[src/rtl/n64_input_recorder.sv]
// Purpose: records N64 controller frames into a FIFO and streams them to the host as 8N1 UART bytes (MSB byte first).
// Latency: strobe at edge N is written at N, popped at N+1, and tx_uart goes low (start bit) from edge N+2.
// Backpressure: none upstream; a frame strobed while the FIFO is full (and not popping) is dropped and sets sticky overflow.
// Optional: define RECORDER_SYNC_BYTE_EN to prefix every frame with sync byte 0xA5 (5 bytes per frame).

// Generic circular FIFO; pointers carry one extra wrap bit to tell full from empty.
// Latency: a written word is visible on rd_dat the cycle after its write edge.
// Backpressure: caller must not write while full unless it reads in the same cycle.
module fifo #(
    parameter int W     = 32,
    parameter int DEPTH = 16
) (
    input  logic                    clk,
    input  logic                    rst_n,
    input  logic                    wr_vld,
    input  logic [W-1:0]            wr_dat,
    input  logic                    rd_rdy,
    output logic [W-1:0]            rd_dat,
    output logic                    full,
    output logic                    empty,
    output logic [$clog2(DEPTH):0]  count
);
    localparam int AW = $clog2(DEPTH);
    localparam logic [AW:0] PTR_ONE = 1;

    logic [W-1:0] mem [DEPTH];
    logic [AW:0]  wr_ptr;
    logic [AW:0]  rd_ptr;

    assign count  = wr_ptr - rd_ptr;
    assign empty  = (wr_ptr == rd_ptr);
    assign full   = (wr_ptr[AW] != rd_ptr[AW]) && (wr_ptr[AW-1:0] == rd_ptr[AW-1:0]);
    assign rd_dat = mem[rd_ptr[AW-1:0]];

    // Pointer advance; a write into a full FIFO lands in the slot being read this cycle.
    always_ff @(posedge clk) begin
        if (!rst_n) begin
            wr_ptr <= '0;
            rd_ptr <= '0;
        end else begin
            if (wr_vld) wr_ptr <= wr_ptr + PTR_ONE;
            if (rd_rdy) rd_ptr <= rd_ptr + PTR_ONE;
        end
    end

    // Storage write port.
    always_ff @(posedge clk) begin
        if (wr_vld) mem[wr_ptr[AW-1:0]] <= wr_dat;
    end
endmodule

module n64_input_recorder #(
    parameter int CLK_HZ     = 50000000,
    parameter int BAUD       = 1000000,
    parameter int FIFO_DEPTH = 16
) (
    input  logic        sys_clk,
    input  logic        rst_n,
    input  logic        enable,
    input  logic        frame_valid,
    input  logic [31:0] frame_data,
    input  logic        clear_overflow,
    output logic        tx_uart,
    output logic        busy,
    output logic        overflow,
    output logic [15:0] frame_count
);
    localparam int CLKS_PER_BIT = CLK_HZ / BAUD;
    localparam int CW = $clog2(CLKS_PER_BIT);
    localparam int AW = $clog2(FIFO_DEPTH);
    localparam logic [CW-1:0] CNT_LAST = CW'(CLKS_PER_BIT - 1);
    localparam logic [CW-1:0] CNT_ONE  = 1;
`ifdef RECORDER_SYNC_BYTE_EN
    localparam logic [2:0] LAST_BYTE = 3'd4;
    localparam logic [7:0] SYNC_BYTE = 8'hA5;
`else
    localparam logic [2:0] LAST_BYTE = 3'd3;
`endif

    typedef enum logic [1:0] {IDLE, START, DATA, STOP} state_t;

    state_t        state;
    state_t        state_nxt;
    logic [CW-1:0] clk_cnt;
    logic [2:0]    bit_idx;
    logic [2:0]    byte_idx;
    logic [7:0]    cur_byte;
    logic [31:0]   shreg;
    logic          cnt_done;
    logic          tx_nxt;
    logic          busy_nxt;
    logic          fifo_wr;
    logic          fifo_rd;
    logic          fifo_full;
    logic          fifo_empty;
    logic [31:0]   fifo_rd_dat;
    logic [AW:0]   fifo_count;
    logic [AW:0]   occ_nxt;
    logic          drop;

    fifo #(.W(32), .DEPTH(FIFO_DEPTH)) u_fifo (
        .clk    (sys_clk),
        .rst_n  (rst_n),
        .wr_vld (fifo_wr),
        .wr_dat (frame_data),
        .rd_rdy (fifo_rd),
        .rd_dat (fifo_rd_dat),
        .full   (fifo_full),
        .empty  (fifo_empty),
        .count  (fifo_count)
    );

    // A pop in the same cycle frees a slot, so a full FIFO can still accept.
    assign fifo_wr  = frame_valid & enable & (~fifo_full | fifo_rd);
    assign drop     = frame_valid & enable & fifo_full & ~fifo_rd;
    assign cnt_done = (clk_cnt == CNT_LAST);
    assign occ_nxt  = fifo_count + {{AW{1'b0}}, fifo_wr} - {{AW{1'b0}}, fifo_rd};
    assign busy_nxt = (occ_nxt != '0) || (state_nxt != IDLE);

    // Next-state, FIFO pop and line level for the current bit period.
    always_comb begin
        state_nxt = state;
        fifo_rd   = 1'b0;
        tx_nxt    = 1'b1;
        case (state)
            IDLE: begin
                if (!fifo_empty) begin
                    fifo_rd   = 1'b1;
                    state_nxt = START;
                end
            end
            START: begin
                tx_nxt = 1'b0;
                if (cnt_done) state_nxt = DATA;
            end
            DATA: begin
                tx_nxt = cur_byte[bit_idx];
                if (cnt_done && bit_idx == 3'd7) state_nxt = STOP;
            end
            STOP: begin
                if (cnt_done) state_nxt = (byte_idx == LAST_BYTE) ? IDLE : START;
            end
            default: state_nxt = IDLE;
        endcase
    end

    // State register.
    always_ff @(posedge sys_clk) begin
        if (!rst_n) state <= IDLE;
        else        state <= state_nxt;
    end

    // Serializer datapath; tx_uart is registered so it trails the state by one cycle.
    always_ff @(posedge sys_clk) begin
        if (!rst_n) begin
            clk_cnt  <= '0;
            bit_idx  <= '0;
            byte_idx <= '0;
            cur_byte <= '0;
            shreg    <= '0;
            tx_uart  <= 1'b1;
            busy     <= 1'b0;
        end else begin
            tx_uart <= tx_nxt;
            busy    <= busy_nxt;
            if (state == IDLE || cnt_done) clk_cnt <= '0;
            else                           clk_cnt <= clk_cnt + CNT_ONE;
            if (fifo_rd) begin
                byte_idx <= '0;
                bit_idx  <= '0;
`ifdef RECORDER_SYNC_BYTE_EN
                cur_byte <= SYNC_BYTE;
                shreg    <= fifo_rd_dat;
`else
                cur_byte <= fifo_rd_dat[31:24];
                shreg    <= {fifo_rd_dat[23:0], 8'h00};
`endif
            end
            if (state == DATA && cnt_done) bit_idx <= bit_idx + 3'd1;
            if (state == STOP && cnt_done && state_nxt == START) begin
                byte_idx <= byte_idx + 3'd1;
                cur_byte <= shreg[31:24];
                shreg    <= {shreg[23:0], 8'h00};
            end
        end
    end

    // Accepted-frame counter and sticky overflow; a drop beats a same-cycle clear.
    always_ff @(posedge sys_clk) begin
        if (!rst_n) begin
            frame_count <= '0;
            overflow    <= 1'b0;
        end else begin
            if (fifo_wr)             frame_count <= frame_count + 16'd1;
            if (drop)                overflow    <= 1'b1;
            else if (clear_overflow) overflow    <= 1'b0;
        end
    end
endmodule

[config.mk]
export PLATFORM = asap7
export DESIGN_NAME = n64_input_recorder
export DESIGN_NICKNAME = d
export VERILOG_FILES = /design/src/rtl/n64_input_recorder.sv
export SDC_FILE = /design/constraint.sdc
export NUM_CORES = 1
export LEC_CHECK = 0
export BUFFER_PORTS_ARGS = -buffer_cell BUFx2_ASAP7_75t_R
export CAP_MARGIN = 5
export CORE_MARGIN = 1
export CORE_UTILIZATION = 60
export CORNER = TC
export CTS_CLUSTER_DIAMETER = 25
export CTS_CLUSTER_SIZE = 40
export DETAILED_ROUTE_END_ITERATION = 8
export PLACE_DENSITY = 0.88
export SYNTH_ARGS = -nofsm -noshare
export SYNTH_HDL_FRONTEND = slang
export SYNTH_HIERARCHICAL = 1
export SYNTH_MINIMUM_KEEP_SIZE = 0
export SYNTH_SLANG_ARGS = --single-unit
[constraint.sdc]
# times in ps, capacitances in fF
create_clock -name sys_clk -period 630 [get_ports sys_clk]
set_clock_uncertainty 20 [all_clocks]
set_input_delay 94.5 -clock sys_clk [delete_from_list [all_inputs] [get_ports sys_clk]]
set_output_delay 94.5 -clock sys_clk [all_outputs]
set_load 0.5 [all_outputs]
==> out/results.ini, run 1 <==
[run_status]
status=complete, no violations

[floorplanning]
fp.dieH_um=28.0
io_pins=56
die_x_um=28.0
dieArea_um2=782
start_util_pct=60.9
core_um2=665
placementRows=95

[clocking]
clk_latency_ps=95
path_clk_slew_ps=27
postCtsSetupBuffers=0
tritoncts=done
clock-sinks=591
numCtsBuffers=18
cts-root-buf=BUFx8
cts.path.max_buffers=3
htree_levels=1

[placed_design]
hpwl_mm=4.70
place.gp.congestion=0.564
io_buffers=55
place_ws_ps=100

[logic_synthesis]
ys_seq_elements=591
synth_flop_cell=DFFHQNx1
synthesis.nets=3163
yosys.area.top_type_share_pct=42.6
netlist_area_um2=405
postSynthAreaPerCell_um2=0.130
yosys.area.top_type=DFFHQNx1
synthCells=3124
synth_seq_area_share_pct=42.6
ys_async_sr_fraction_pct=0
ys_warn_count=33
ys_top_cells_by_area=DFFHQNx1, AO21x1, NAND2x1
netlist-cell-type-count=44

[hold_path]
hold_end=overflow$_SDFFE_PN0P_
whs_path_depth=4
hp-start=clear_overflow
hp-class=input pin to register

[timing]
fin_crit_sh_pct=89.5
setup_violations=0
worst_slack_ps=66.1
finalHoldViolations=0
report.final.slew_viol_count=0
setup_tns_ps=0
worst_pin_slew_ps=195
rsz0062_at_grt=false
fin_crit_ps=564
clock.fmax_mhz=1770
slew_headroom_pct=39.2
hold_slack_ps=18.8

[setup_path]
timing.rr.start=u_fifo/wr_ptr[3]$_SDFFE_PN0P_
start_kind=register
endpoint_kind=register
critPathKind=register to register
crit_required_ps=695
timing.rr.end=u_fifo/mem[0][4]$_DFFE_PP_
crit_fanout=34
arrival_ps=629
r2r_cells=10
rrSetupSlack_ps=66

[finish]
drive_gt1_share_pct=25.4
layout_commonest_cell=DFFHQNx1
final_cell_mix=DFFHQNx1, AO21x1, NAND2x1
finalNetCount=3012
area_delta_synth_final_pct=-1.17
antenna_cells=0

[flow_run]
max_cap_violations=0

[routing]
route.detailed.drc=0
dr_wl_m3_mm=3.87
dr.first_iter.drc_count=1099
vias_per_cell=8.15
drt_first_pass_iters=4
wl_per_cell_um=2.42
wl_m4_mm=1.00
routed_wirelength_mm=7.80
wl_m2_mm=2.80
vias=26200
ant_nets=0

[power_and_ir_drop]
ir_worst_vdd_mv=3.84
total_power_mw=2.93
power_leakage_nw=374
p_per_area_nw_per_um2=7320

[global_route]
track_usage_pct=11.5
grt_pass1_vias=23700
grt_pass1_wl_mm=12.2
grt_overflow=0
grt_max_degree=129

## state kept, by name, indices dropped and copies added, names as in the netlist, named ones only
register,flops
u_fifo/wr_ptr,5
busy,1
u_fifo/rd_ptr,5
tx_uart,1
clk_cnt,6
overflow,1
u_fifo/mem,512
byte_idx,3
bit_idx,3
shreg,24
state,2
frame_count,16
cur_byte,8
## metal layers
metal  track usage (%)  part of all wire, %
M2                28.3                   36
M3                24.4                   50
M4                1.75                   13
M5                1.36                  1.5
M6                   0                    0
M7                   0                    0
## layout make-up
cell class,instances,area (um2)
fill,3059,265
multi-input combinational,1946,191
sequential,591,172
inverter,308,13.6
timing repair buffer,108,9.97
tap,238,6.94
clock buffer,24,6.02
clock inverter,1,0.350
## timing repair
item,CTS,global route
endpoints found under the hold margin,1,0
gates resized for setup,0,0
hold buffers,1,0
## stage by stage
stage / cell area [um2] / util (%) / instances
floorplan: 405 / - / 3124
global placement: 394 / 59.2 / 3190
global route: 400 / 60.2 / 3216
CTS: 400 / 60.2 / 3216
detailed placement: 394 / 59.2 / 3190
finish: 400 / 60.2 / 3216
## cells in the mapped netlist (13+ instances only)
library cell / number
AND2x2: 58
AND2x4: 32
AND3x1: 54
AND4x1: 37
AO21x1: 430
BUFx12f: 17
BUFx2: 175
BUFx3: 25
BUFx6f: 50
DFFHQNx1: 591
INVx1: 303
NAND2x1: 400
NOR2x1: 353
OA211x2: 297
OA21x2: 126
OA33x2: 64
XNOR2x2: 13
## logic make-up after synthesis
kind of cell,share of synthesized area [%]
compound gates,24.0
buf+inv,10.3
fa+ha+maj,0.166
xor+xnor,0.800
simple gates,22.2
flops,42.6
## critical path: stages (launching register included)
cell	delay, ps
DFFHQNx1	99
XNOR2x2	51
AND4x1	20
AND2x2	26
OA21x2	39
NOR2x1	61
AND3x1	65
AND3x1	35
BUFx3	51
NOR2x1	26
AO21x1	26
## power by group
group          internal, mW  leakage (nW)  switching (mW)
clock network         0.203          9.42           0.332
registers              1.29           129          0.0897
logic                 0.588           236           0.428
total                  2.08           374           0.850
## worst max path at each step
stage | from | endpoint
after detailed placement | u_fifo/wr_ptr[3]$_SDFFE_PN0P_ | u_fifo/mem[0][5]$_DFFE_PP_
after global placement | u_fifo/wr_ptr[3]$_SDFFE_PN0P_ | u_fifo/mem[0][5]$_DFFE_PP_
after CTS | u_fifo/wr_ptr[3]$_SDFFE_PN0P_ | u_fifo/mem[0][5]$_DFFE_PP_
after floorplan | u_fifo/wr_ptr[1]$_SDFFE_PN0P_ | u_fifo/mem[15][10]$_DFFE_PP_
after global routing | u_fifo/wr_ptr[3]$_SDFFE_PN0P_ | u_fifo/mem[0][5]$_DFFE_PP_
final | u_fifo/wr_ptr[3]$_SDFFE_PN0P_ | u_fifo/mem[0][4]$_DFFE_PP_
Power figures use the tool's default switching activity.
==> run 2: changes to the inputs <==
--- a/config.mk
+++ b/config.mk
@@ -10,6 +10,7 @@
 export CORE_MARGIN = 1
 export CORE_UTILIZATION = 60
 export CORNER = TC
+export CTS_BUF_LIST = BUFx4_ASAP7_75t_R BUFx8_ASAP7_75t_R
 export CTS_CLUSTER_DIAMETER = 25
 export CTS_CLUSTER_SIZE = 40
 export DETAILED_ROUTE_END_ITERATION = 8
==> constraint.sdc (replaced) <==
# times in ps, capacitances in fF
create_clock -name sys_clk -period 630 [get_ports sys_clk]
set_clock_uncertainty 20 [all_clocks]
set_input_delay 126 -clock sys_clk [delete_from_list [all_inputs] [get_ports sys_clk]]
set_output_delay 126 -clock sys_clk [all_outputs]
set_load 0.5 [all_outputs]
==> run 2 against run 1 <==
Clock power fell by 18%. Flip-flop and latch count did not move. Fmax rose by 1.0%. Global-route usage fell by 0.053 points. Largest cell class unchanged. Highest routed layer unchanged.
==> out/results.ini, run 2 (synthesis gave the netlist of run 1 again) <==
[timing]
hold_slack_ps=30.0
worst_slack_ps=71.8
rsz0062_at_grt=false
setup_tns_ps=0
report.final.slew_viol_count=0
fin_crit_ps=558
finalHoldViolations=0
clock.fmax_mhz=1790
setup_violations=0
worst_pin_slew_ps=206
slew_headroom_pct=35.6
fin_crit_sh_pct=88.6

[finish]
drive_gt1_share_pct=25.4
finalNetCount=3011
largest_register_ff_count=512
layout_commonest_cell=DFFHQNx1
area_delta_synth_final_pct=-1.78
nFillCells=3019
antenna_cells=0
final_cell_mix=DFFHQNx1, AO21x1, NAND2x1

[clocking]
path_clk_slew_ps=39
tritoncts=done
htree_levels=1
clk_latency_ps=95
ctsHoldBuffers=0
numCtsBuffers=18
cts.path.max_buffers=3
cts-root-buf=BUFx8
postCtsSetupBuffers=0
clock-sinks=591
cts_resized=0

[routing]
vias_per_cell=8.20
wl_m2_mm=2.80
routed_wirelength_mm=7.81
vias=26400
wl_m4_um=982
route.detailed.drc=0
dr_wl_m3_mm=3.90
wl_per_cell_um=2.43
drt_first_pass_iters=4
dr.first_iter.drc_count=918
ant_nets=0

[global_route]
grt.busiest_layer=M2
grt_overflow=0
track_usage_pct=11.5
grt_max_degree=129
m2_usage_pct=28.1
use_m3_pct=24.3
grt_pass1_wl_mm=12.1
m4_usage_pct=1.72
grt_pass1_vias=23600

[setup_path]
crit_fanout=34
arrival_ps=630
critPathKind=register to register
crit_required_ps=702
endpoint_kind=register
start_kind=register

[floorplanning]
die_x_um=28.0
dieArea_um2=782
start_util_pct=60.9
fp.dieH_um=28.0
core_um2=665
placementRows=95
io_pins=56

[placed_design]
place_ws_ps=100
place.gp.congestion=0.568
io_buffers=55
hpwl_mm=4.67

[hold_path]
hp-class=input pin to register

[power_and_ir_drop]
ir_worst_vdd_mv=2.69
power_leakage_nw=369
p_per_area_nw_per_um2=7110

[run_status]
status=complete, no violations

[flow_run]
max_cap_violations=0

-- run 2: cell count changes in the layout (fill, tap and decap cells not counted), sizes merged --
cell  before  now
BUF      132  131
-- run 2: worst paths after layout --
check                                startpoint                         end  slack, ps  cells after the start
setup / recovery  u_fifo/wr_ptr[3]$_SDFFE_PN0P_  u_fifo/mem[4][2]$_DFFE_PP_         72                     10
hold / removal                   clear_overflow       overflow$_SDFFE_PN0P_         30                      3
hold reg to reg        byte_idx[2]$_SDFFE_PN0P_    byte_idx[2]$_SDFFE_PN0P_         37                      1
setup reg to reg  u_fifo/wr_ptr[3]$_SDFFE_PN0P_  u_fifo/mem[4][2]$_DFFE_PP_         72                     10
-- run 2: critical path, cell delays in order (launching register included) --
cell	delay, ps
DFFHQNx1	101
XNOR2x2	50
AND4x1	20
AND2x2	26
OA21x2	39
NOR2x1	59
AND3x1	66
AND3x1	35
BUFx3	49
NOR2x1	26
AO21x1	27
-- run 2: area by class of cell --
| type | count | area (um2) | share of cell area [%] |
|---|---|---|---|
| Clock inverter | 1 | 0.350 | 0.0880 |
| Inverter | 308 | 13.6 | 3.42 |
| Sequential cell | 591 | 172 | 43.4 |
| Tap cell | 238 | 6.94 | 1.75 |
| Clock buffer | 24 | 3.83 | 0.965 |
| Multi-Input combinational cell | 1946 | 191 | 48.0 |
| Timing Repair Buffer | 107 | 9.67 | 2.43 |
-- run 2: routing by layer --
| layer | up-vias | part of all wire, % |
|---|---|---|
| M7 | - | 0 |
| M6 | 0 | 0 |
| M5 | 0 | 1.7 |
| M4 | 114 | 13 |
| M3 | 1856 | 50 |
| M2 | 14300 | 36 |
| M1 | 10100 | - |
-- run 2: stage by stage --
stage | instances | total power [mW] | cell area, um2 | utilization (%)
2_1_floorplan | 3124 | 2.36 | 405 | -
3_3_place_gp | 3190 | 2.41 | 393 | 59.2
3_5_place_dp | 3190 | 2.42 | 393 | 59.2
4_1_cts | 3215 | 2.81 | 398 | 59.8
5_1_grt | 3215 | 2.89 | 398 | 59.8
6_report | 3215 | 2.82 | 398 | 59.8
-- run 2: power by group --
part / switching [mW] / internal (mW)
Combinational: 0.433 / 0.584
Sequential: 0.0866 / 1.28
Clock: 0.315 / 0.122
